**config.mk**
```make
export PLATFORM = asap7
export DESIGN_NAME = extra_cycle_shifter_n_flat
export DESIGN_NICKNAME = d
export VERILOG_FILES = /design/src/rtl/extra_cycle_shifter_n_if.sv /design/src/rtl/extra_cycle_shifter_n.sv /design/src/flat_wrapper.sv
export SDC_FILE = /design/constraint.sdc
export NUM_CORES = 1
export LEC_CHECK = 0
export BUFFER_PORTS_ARGS = -buffer_cell BUFx2_ASAP7_75t_R
export CAP_MARGIN = 20
export CORE_AREA = 0.8 0.8 4.9 5.1
export CORNER = TC
export CTS_BUF_LIST = BUFx8_ASAP7_75t_R
export DETAILED_ROUTE_END_ITERATION = 16
export DIE_AREA = 0 0 5.7 5.9
export SYNTH_ARGS = -nofsm -noshare
export SYNTH_HDL_FRONTEND = slang
export SYNTH_SLANG_ARGS = --single-unit
```
**constraint.sdc**
```tcl
# times in ps, capacitances in fF
create_clock -name CLK -period 190 [get_ports CLK]
set_clock_uncertainty 5 [all_clocks]
set_input_delay 19 -clock CLK [delete_from_list [all_inputs] [get_ports CLK]]
set_output_delay 19 -clock CLK [all_outputs]
set_load 0.5 [all_outputs]
```
**src/rtl/extra_cycle_shifter_n_if.sv**
```systemverilog
// Control/status bundle for the extra-cycle shifter: T1/ready/clear in, stage lines and status out.
interface extra_cycle_shifter_n_if #(
  parameter int STAGES = 4,
  parameter int NUM_W  = 4
);
  logic              T1;
  logic              n_ready;
  logic              TRES2;
  logic [STAGES-1:0] n_T;
  logic [NUM_W-1:0]  t_num;
  logic              multi;
  logic              tail;

  modport master (
    output T1, n_ready, TRES2,
    input  n_T, t_num, multi, tail
  );

  modport slave (
    input  T1, n_ready, TRES2,
    output n_T, t_num, multi, tail
  );
endinterface

```
**src/rtl/extra_cycle_shifter_n.sv**
```systemverilog
// Parametrised T2..T(STAGES+1) extra-cycle shift chain with T-number, overlap flag and tail pulse.
module extra_cycle_shifter_n #(
  parameter int STAGES = 4,
  parameter int NUM_W  = 4
) (
  input logic                    CLK,
  input logic                    n_RES,
  extra_cycle_shifter_n_if.slave bus
);

  logic [STAGES-1:0] r_s;
  logic              r_tail;
  logic [NUM_W-1:0]  w_t_num;
  logic              w_multi;

  // Clear beats stall beats shift; the chain carries arbitrary patterns, not just one-hot.
  always_ff @(posedge CLK or negedge n_RES) begin
    if (!n_RES) begin
      r_s    <= '0;
      r_tail <= 1'b0;
    end else if (bus.TRES2) begin
      r_s    <= '0;
      r_tail <= 1'b0;
    end else if (bus.n_ready) begin
      r_tail <= 1'b0;
    end else begin
      r_s    <= {r_s[STAGES-2:0], bus.T1};
      r_tail <= r_s[STAGES-1];
    end
  end

  // Highest set stage wins; later iterations override earlier ones.
  always_comb begin
    w_t_num = '0;
    for (int k = 0; k < STAGES; k++) begin
      if (r_s[k]) w_t_num = NUM_W'(k + 2);
    end
  end

  // Clearing the lowest set bit leaves something only if two or more were set.
  assign w_multi = |(r_s & (r_s - STAGES'(1)));

  assign bus.n_T   = ~r_s;
  assign bus.t_num = w_t_num;
  assign bus.multi = w_multi;
  assign bus.tail  = r_tail;

endmodule

```
**src/flat_wrapper.sv**
```systemverilog
// flat-port wrapper written by rule: the top's interface ports become plain ports
module extra_cycle_shifter_n_flat 
#(
  parameter int STAGES = 4,
  parameter int NUM_W  = 4
)
  (CLK, n_RES, bus_T1, bus_n_ready, bus_TRES2, bus_n_T, bus_t_num, bus_multi, bus_tail);
  extra_cycle_shifter_n_if #(.STAGES(STAGES), .NUM_W(NUM_W)) bus_i ();
  input logic CLK;
  input logic n_RES;
  input wire logic [$bits(bus_i.T1)-1:0] bus_T1;
  input wire logic [$bits(bus_i.n_ready)-1:0] bus_n_ready;
  input wire logic [$bits(bus_i.TRES2)-1:0] bus_TRES2;
  output wire logic [$bits(bus_i.n_T)-1:0] bus_n_T;
  output wire logic [$bits(bus_i.t_num)-1:0] bus_t_num;
  output wire logic [$bits(bus_i.multi)-1:0] bus_multi;
  output wire logic [$bits(bus_i.tail)-1:0] bus_tail;
  assign bus_i.T1 = bus_T1;
  assign bus_i.n_ready = bus_n_ready;
  assign bus_i.TRES2 = bus_TRES2;
  assign bus_n_T = bus_i.n_T;
  assign bus_t_num = bus_i.t_num;
  assign bus_multi = bus_i.multi;
  assign bus_tail = bus_i.tail;
  extra_cycle_shifter_n #(.STAGES(STAGES), .NUM_W(NUM_W)) u_core (.CLK(CLK), .n_RES(n_RES), .bus(bus_i));
endmodule
```
==> metrics.log, run 1 <==
[metrics] result of the run: finished, violations left
[metrics] violations in the final reports: setup timing
[metrics] starting density of the core: 0.253
[metrics] wirelength, routed: 82 µm
[metrics] cell at the root of the clock tree: BUFx8
[metrics] FF+latch count, synth: 5
[metrics] number of diodes: 0
[metrics] global router's overall resource usage: 0.0298
[metrics] post-synthesis average cell area: 0.134 µm²
[metrics] total clock buffers created by CTS: 3
[metrics] transition time at the pin with the least slew margin: 37.9 ps
[metrics] Mapped Area: 4.16 µm²
[metrics] Max Fclk: 4.79 GHz
[metrics] core area: 16.4 µm²
[metrics] synthesis-to-finish area growth: 83.9%
[metrics] TritonCTS clock tree: built
[metrics] area taken by flip-flops and latches: 1.90 µm²
[metrics] leftover overflow at the end of global routing: 0
[metrics] final critical path time including I/O delays and setup: 209 ps
[metrics] detailed-route wire length per cell: 0.891 µm
[metrics] worst path arrival time: 185 ps
[metrics] FFs w/ async S/R, synth: 1.00
[metrics] CTS max path bufs: 2
[metrics] nature of the critical path startpoint: flip-flop
[metrics] leading cell types by total area after synthesis: DFFASRHQNx1, OA211x2, NAND2x1
[metrics] DRT iter0 DRCs: 10
[metrics] combined area of the multi-input logic cells: 1.74 µm²
[metrics] worst setup path class: reg -> out
[metrics] Worst setup EP type: primary output
[metrics] largest fanout on the critical path: 4
[metrics] Detailed Routing Iterations Pass 1: 2
[metrics] net switching power of the design: 0.0259 mW
[metrics] dpl hpwl: 58.5 µm
[metrics] vias per cell: 3.98
[metrics] peak supply drop: 3.24 mV
[metrics] final hold slack: 6.31 ps
[metrics] H-tree depth: 1
[metrics] minimum setup slack in the final design: -18.9 ps
[metrics] number of standard cells after synthesis: 31
[metrics] Final setup viols: 4
[metrics] Leakage: 6.10 nW
[metrics] I/O pin count: 15
[metrics] largest net degree at the start of global routing: 8
[metrics] CP Data Required Time: 166 ps
[metrics] cell type contributing the most total cell area after synthesis: DFFASRHQNx1
[metrics] Critical path buffers and inverters: 1
[metrics] power density relative to cell area: 15300 nW/µm²
[metrics] switching share of total power: 0.222
[metrics] post-placement setup slack: 19.3 ps
[metrics] horizontal extent of the die: 5.70 µm
[metrics] Ys Warns: 1
[metrics] peak per-stage delay on the critical path: 67 ps
[metrics] part of the power in the clock network: 0.582
[metrics] filler-free cell count of the finished design: 92
[metrics] total power consumption of the routed design: 0.117 mW
[metrics] clock slew at the register clock pins of the worst setup and hold paths: 9 ps
[metrics] Hold Path Class: in -> reg
[metrics] die height: 5.90 µm
[metrics] fraction of synthesized cell area taken by the top area cell type: 0.456
[metrics] Crit path max-delay family: flip-flops
[metrics] post-route clock period utilization: 1.10
[metrics] number of cells after detailed placement: 78
[metrics] via count of the first global-routing pass: 330
[metrics] share of synthesized area occupied by flip-flops and latches: 0.456
[metrics] count of buffers inserted at the top-level ports: 13
[metrics] # fillers: 99
[metrics] number of hold-slack violations in the final timing report: 0
[metrics] wire length of the first global-routing pass: 121 µm
[metrics] unrepaired setup endpoints after global routing: yes
[metrics] clock sinks: 5
[metrics] final count of pins violating max slew: 0
[metrics] Routability Congestion: 0.469
[metrics] cell-by-cell trace of the critical path: OA211x2, NOR2x2, BUFx3
[metrics] Post-DRT Antenna Nets: 0
[metrics] tightest slew margin relative to the limit: 0.882
[metrics] combinational power share: 0.216
[metrics] share of total power in sequential cells: 0.202
[metrics] Internal Dissipation: 0.0907 mW
[metrics] share of final-layout standard cells stronger than drive strength 1: 0.645
[metrics] slowest cell on the critical path: DFFASRHQNx1
[metrics] number of rows created at floorplan: 15
[metrics] number of max-capacitance violations reported: 0
[metrics] list of most frequent post-synthesis cells: DFFASRHQNx1, INVx1, OA211x2
[metrics] library cells used by synthesis: 15
[metrics] DRC violations left: 0
[metrics] net count of the finished layout: 68
[metrics] clock latency on the worst-skew pair: 40 ps
[metrics] total via count after detailed routing: 366
[metrics] full die area: 33.6 µm²
[metrics] prevailing post-synth register cell: DFFASRHQNx1
repair_timing:
item / 4_1_cts / 5_1_grt
endpoints found under the hold margin: 6 / 0
setup endpoints to repair: 3 / 4
resized for setup: 7 / 0
hold buffers: 4 / 0
pin swaps: 5 / 1
setup buffers: 5 / 1
metrics by stage:
step,utilization,instance area (µm²),TNS (ps)
after floorplan,-,4.33,0
after global placement,0.372,6.11,0
after detailed placement,0.372,6.11,0
after CTS,0.460,7.55,-30.4
after global routing,0.466,7.64,-68.9
final,0.466,7.64,-43.7
state kept, by name, summed over array words and instances (netlist names):
name,flops
u_core.r_s,4
u_core.bus.tail,1
layout by cell type (no fill, tap or decap), types with 2 or more instances in the layout:
master,instances
BUFx2,13
BUFx3,12
OA211x2,5
INVx1,5
DFFASRHQNx1,5
TIEHIx1,5
NAND2x1,3
BUFx8,3
AND2x2,2
power by group through the flow:
stage          Sequential, mW  Clock [mW]  Combinational (mW)
3_3_place_gp           0.0242           0              0.0185
6_report               0.0236      0.0679              0.0252
5_1_grt                0.0236      0.0712              0.0266
2_1_floorplan          0.0243           0              0.0110
3_5_place_dp           0.0242           0              0.0185
4_1_cts                0.0234      0.0683              0.0247
logic make-up after synthesis:
kind of cell    synth area share
simple gates               0.182
other cells               0.0211
flops                      0.456
compound gates             0.221
buf+inv                    0.119
metal layers:
metal / routed length [µm] / GRT usage / part of all wire / vias up
M1: - / - / - / 152
M5: 5 / 0.0329 / 0.061 / 0
M2: 30 / 0.0621 / 0.37 / 189
M3: 41 / 0.0503 / 0.50 / 19
M4: 5 / 0.00369 / 0.061 / 6
M6: 0 / 0 / 0 / 0
M7: 0 / 0 / 0 / -
path summary, 6_finish.rpt:
kind,start,to,slack (ps),cells past startpoint
max in group asynchronous,n_RES,u_core.r_s[0],152,4
setup / recovery,u_core.r_s[2],bus_multi,-19,3
setup reg to reg,u_core.r_s[2],u_core.r_s[3],3,5
min in group asynchronous,n_RES,u_core.bus.tail,13,4
hold reg to reg,u_core.r_s[3],u_core.bus.tail,92,3
hold / removal,bus_n_ready,u_core.bus.tail,6,3
worst register-to-register path, delay by kind of cell, from the launching register on:
kind / cells / stage delay, ps
buf+inv: 4 / 73
flops: 1 / 67
compound gates: 1 / 25
cell type report:
cell class                      instances  share of cell area
Multi-Input combinational cell         16               0.227
Tie cell                                6              0.0344
Sequential cell                         5               0.248
Clock buffer                            3              0.0687
Inverter                                6              0.0401
Tap cell                               30               0.115
Clock inverter                          1             0.00573
Timing Repair Buffer                   25               0.261
(Power assumes the default switching activity.)
==> run 2: changes to the inputs <==
--- a/constraint.sdc
+++ b/constraint.sdc
@@ -4,3 +4,3 @@
 set_input_delay 19 -clock CLK [delete_from_list [all_inputs] [get_ports CLK]]
 set_output_delay 19 -clock CLK [all_outputs]
-set_load 0.5 [all_outputs]
+set_load 2 [all_outputs]
==> metrics.log, run 2 (synthesized netlist as in run 1, its figures left out) <==
[metrics] post-placement setup slack: 15.2 ps
[metrics] count of buffers inserted at the top-level ports: 13
[metrics] total clock buffers created by CTS: 3
[metrics] synthesis-to-finish area growth: 83.2%
[metrics] setup slack, reg-to-reg: 18 ps
[metrics] TritonCTS clock tree: built
[metrics] combinational power share: 0.233
[metrics] dpl hpwl: 58.5 µm
[metrics] number of cells after detailed placement: 78
[metrics] total via count after detailed routing: 368
[metrics] DRT iter0 DRCs: 8
[metrics] final count of pins violating max slew: 0
[metrics] die height: 5.90 µm
[metrics] combined area of the multi-input logic cells: 1.74 µm²
[metrics] Final setup viols: 4
[metrics] number of max-capacitance violations reported: 0
[metrics] placed inst area: 6.11 µm²
[metrics] Largest register FFs: 4
[metrics] final standard cell area without fillers: 7.61 µm²
[metrics] number of diodes: 0
[metrics] global router's overall resource usage: 0.0302
[metrics] horizontal extent of the die: 5.70 µm
[metrics] clock slew at the register clock pins of the worst setup and hold paths: 9 ps
[metrics] net count of the finished layout: 67
[metrics] power density relative to cell area: 15600 nW/µm²
[metrics] most common cell after layout, fill and taps aside: BUFx2
[metrics] area taken by flip-flops and latches: 1.90 µm²
[metrics] commonest cells after routing, fill and taps aside: BUFx2, BUFx3
[metrics] part of the power in the clock network: 0.570
[metrics] Post-DRT Antenna Nets: 0
[metrics] Biggest register: u_core.r_s
[metrics] H-tree depth: 1
[metrics] clock sinks: 5
[metrics] M2 WL: 32 µm
[metrics] detailed-route wire length per cell: 0.835 µm
[metrics] CTS max path bufs: 2
[metrics] Internal Dissipation: 0.0908 mW
[metrics] Routability Congestion: 0.470
[metrics] Leakage: 6.12 nW
[metrics] wirelength, routed: 76 µm
[metrics] share of final-layout standard cells stronger than drive strength 1: 0.639
[metrics] peak supply drop: 3.09 mV
[metrics] Hold Path Class: in -> reg
[metrics] unrepaired setup endpoints after global routing: yes
[metrics] number of hold-slack violations in the final timing report: 0
[metrics] largest net degree at the start of global routing: 8
[metrics] # fillers: 96
[metrics] total power consumption of the routed design: 0.119 mW
[metrics] vias per cell: 4.04
[metrics] core area: 16.4 µm²
[metrics] full die area: 33.6 µm²
[metrics] post-route clock period utilization: 1.10
[metrics] Detailed Routing Iterations Pass 1: 2
[metrics] transition time at the pin with the least slew margin: 37.2 ps
[metrics] via count of the first global-routing pass: 348
[metrics] tightest slew margin relative to the limit: 0.884
[metrics] switching share of total power: 0.237
[metrics] wire length of the first global-routing pass: 125 µm
[metrics] filler-free cell count of the finished design: 91
[metrics] final critical path time including I/O delays and setup: 209 ps
[metrics] result of the run: finished, violations left
[metrics] largest fanout on the critical path: 4
[metrics] leftover overflow at the end of global routing: 0
[metrics] net switching power of the design: 0.0283 mW
[metrics] M4 Routed Length: 3 µm
[metrics] minimum setup slack in the final design: -19.0 ps
[metrics] worst setup path class: reg -> out
[metrics] number of rows created at floorplan: 15
[metrics] DR WL M3: 35 µm
[metrics] starting density of the core: 0.253
[metrics] CP Data Required Time: 166 ps
[metrics] utilization after layout: 0.464
[metrics] DRC violations left: 0
[metrics] share of total power in sequential cells: 0.197
[metrics] I/O pin count: 15
[metrics] worst path arrival time: 185 ps
[metrics] cell at the root of the clock tree: BUFx8
[metrics] Worst setup EP type: primary output
[metrics] Max Fclk: 4.78 GHz
[metrics] nature of the critical path startpoint: flip-flop
[metrics] clock latency on the worst-skew pair: 40 ps
[metrics] violations in the final reports: setup timing
run 2: power by group through the flow:
stage	combinational, mW	sequential [mW]	clock, mW
4_1_cts	0.0263	0.0235	0.0684
3_3_place_gp	0.0210	0.0242	0
5_1_grt	0.0292	0.0236	0.0715
2_1_floorplan	0.0127	0.0252	0
3_5_place_dp	0.0211	0.0243	0
6_report	0.0277	0.0235	0.0678
run 2: final timing paths:
kind / depth (start not counted) / end / from
hold / removal: 3 / u_core.bus.tail / bus_n_ready
max in group asynchronous: 4 / u_core.r_s[0] / n_RES
setup reg to reg: 4 / u_core.r_s[3] / u_core.r_s[2]
min in group asynchronous: 4 / u_core.bus.tail / n_RES
setup / recovery: 3 / bus_multi / u_core.r_s[2]
hold reg to reg: 3 / u_core.bus.tail / u_core.r_s[3]
run 2: critical path, stage by stage, from the launching register on:
cell and delay (ps):
DFFASRHQNx1 65, OA211x2 49, NOR2x2 12, BUFx6f 17
run 2: cell type report:
type                            instances  area share
Multi-Input combinational cell         16       0.228
Clock buffer                            3      0.0690
Clock inverter                          1     0.00575
Inverter                                6      0.0402
Timing Repair Buffer                   24       0.259
Sequential cell                         5       0.249
Tap cell                               30       0.115
Tie cell                                6      0.0345
run 2: metal layers:
metal  vias up  share of wire  track usage
M3          21           0.46       0.0513
M1         150              -            -
M5           0          0.066       0.0329
M4           6          0.039      0.00862
M2         191           0.42       0.0588
M6           0              0            0
M7           -              0            0
run 2: what timing repair did:
action	CTS	global route
endpoints found under the setup margin	4	4
pin swaps	2	4
hold endpoints to repair	6	0
gates resized for setup	5	3
hold buffers	4	0
setup buffers	4	1
run 2: per-stage QoR:
stage / hold WS (ps) / TNS [ps]
detailed placement: 9.68 / 0
floorplan: -7.16 / 0
global placement: 9.67 / 0
finish: 7.20 / -46.4
CTS: 7.15 / -49.1
global route: 7.97 / -65.7
==> run 3: changes to the inputs <==
--- a/constraint.sdc
+++ b/constraint.sdc
@@ -4,3 +4,3 @@
 set_input_delay 19 -clock CLK [delete_from_list [all_inputs] [get_ports CLK]]
 set_output_delay 19 -clock CLK [all_outputs]
-set_load 2 [all_outputs]
+set_load 1 [all_outputs]
==> metrics.log, run 3 (synthesized netlist as in run 1, its figures left out) <==
[metrics] utilization after layout: 0.460
[metrics] number of diodes: 0
[metrics] total power consumption of the routed design: 0.117 mW
[metrics] peak supply drop: 3.36 mV
[metrics] global router's overall resource usage: 0.0294
[metrics] DRT iter0 DRCs: 2
[metrics] net count of the finished layout: 67
[metrics] total via count after detailed routing: 368
[metrics] clock slew at the register clock pins of the worst setup and hold paths: 9 ps
[metrics] Leakage: 5.96 nW
[metrics] violations in the final reports: setup timing
[metrics] TritonCTS clock tree: built
[metrics] share of final-layout standard cells stronger than drive strength 1: 0.639
[metrics] transition time at the pin with the least slew margin: 38.1 ps
[metrics] sum of negative setup slack: -41.6 ps
[metrics] Hold Path Class: in -> reg
[metrics] placed inst area: 6.11 µm²
[metrics] number of hold-slack violations in the final timing report: 0
[metrics] DR WL M3: 36 µm
[metrics] M2 WL: 29 µm
[metrics] Post-DRT Antenna Nets: 0
[metrics] CP Data Required Time: 166 ps
[metrics] starting density of the core: 0.253
[metrics] Critical path buffers and inverters: 1
[metrics] post-placement setup slack: 18.1 ps
[metrics] largest fanout on the critical path: 4
[metrics] final count of pins violating max slew: 0
[metrics] Max Fclk: 4.80 GHz
[metrics] worst path arrival time: 184 ps
[metrics] I/O pin count: 15
[metrics] post-route clock period utilization: 1.10
[metrics] Crit path max-delay family: flip-flops
[metrics] CTS max path bufs: 2
[metrics] M4 Routed Length: 7 µm
[metrics] core area: 16.4 µm²
[metrics] worst setup path class: reg -> out
[metrics] slowest cell on the critical path: DFFASRHQNx1
[metrics] cell-by-cell trace of the critical path: OA211x2, NOR2x2, BUFx3
[metrics] Final setup viols: 4
[metrics] vias per cell: 4.04
[metrics] nature of the critical path startpoint: flip-flop
[metrics] minimum setup slack in the final design: -18.3 ps
[metrics] commonest cells after routing, fill and taps aside: BUFx2, BUFx3
[metrics] final critical path time including I/O delays and setup: 208 ps
[metrics] clock sinks: 5
[metrics] unrepaired setup endpoints after global routing: yes
[metrics] largest net degree at the start of global routing: 8
[metrics] count of buffers inserted at the top-level ports: 13
[metrics] via count of the first global-routing pass: 323
[metrics] number of cells after detailed placement: 78
[metrics] Biggest register: u_core.r_s
[metrics] DRC violations left: 0
[metrics] die height: 5.90 µm
[metrics] filler-free cell count of the finished design: 91
[metrics] Worst setup EP type: primary output
[metrics] most common cell after layout, fill and taps aside: BUFx2
[metrics] result of the run: finished, violations left
[metrics] full die area: 33.6 µm²
[metrics] Routability Congestion: 0.469
[metrics] Largest register FFs: 4
[metrics] Detailed Routing Iterations Pass 1: 2
[metrics] wire length of the first global-routing pass: 118 µm
[metrics] leftover overflow at the end of global routing: 0
[metrics] peak per-stage delay on the critical path: 67 ps
[metrics] number of rows created at floorplan: 15
[metrics] dpl hpwl: 58.5 µm
[metrics] horizontal extent of the die: 5.70 µm
[metrics] power density relative to cell area: 15500 nW/µm²
[metrics] number of max-capacitance violations reported: 0
[metrics] tightest slew margin relative to the limit: 0.881
[metrics] final hold slack: 6.31 ps
[metrics] detailed-route wire length per cell: 0.857 µm
[metrics] H-tree depth: 1
[metrics] total clock buffers created by CTS: 3
[metrics] clock latency on the worst-skew pair: 40 ps
[metrics] synthesis-to-finish area growth: 81.8%
[metrics] cell at the root of the clock tree: BUFx8
[metrics] wirelength, routed: 78 µm
[metrics] final standard cell area without fillers: 7.55 µm²
## run 3: where the power goes
group          total, mW  switching [mW]  internal, mW
Clock             0.0679          0.0139        0.0540
Sequential        0.0235         0.00144        0.0221
Combinational     0.0255          0.0112        0.0142
## run 3: worst min-delay path, stage by stage
cell,delay (ps)
BUFx2,20
OR3x1,18
INVx1,6
## run 3: final timing paths
| path | from | endpoint | slack [ps] | cells after the start |
|---|---|---|---|---|
| max | u_core.r_s[3] | bus_multi | -18 | 3 |
| min | bus_n_ready | u_core.bus.tail | 6 | 3 |
| max reg2reg | u_core.r_s[2] | u_core.r_s[3] | 20 | 4 |
| min reg2reg | u_core.r_s[3] | u_core.bus.tail | 92 | 3 |
| max in group asynchronous | n_RES | u_core.r_s[0] | 152 | 4 |
| min in group asynchronous | n_RES | u_core.bus.tail | 13 | 4 |
## run 3: cell type report
cell class	instances	area (µm²)
Clock buffer	3	0.525
Multi-Input combinational cell	16	1.74
Tap cell	30	0.875
Clock inverter	1	0.0437
Sequential cell	5	1.90
Tie cell	6	0.262
Fill cell	98	8.85
Inverter	6	0.306
Timing Repair Buffer	24	1.91
## run 3: routing by layer
metal	vias to the layer above	GRT usage	part of all wire
M1	150	-	-
M2	187	0.0632	0.37
M3	25	0.0483	0.46
M4	6	0.00246	0.090
M5	0	0.0329	0.064
M6	0	0	0
M7	-	0	0
## run 3: timing repair
action                     in CTS  in global routing
setup endpoints to repair       3                  4
pin swaps                       3                  0
hold buffers                    4                  0
cloned                          0                  0
hold endpoints to repair        6                  0
gates resized for setup         5                  2
setup buffers                   4                  1
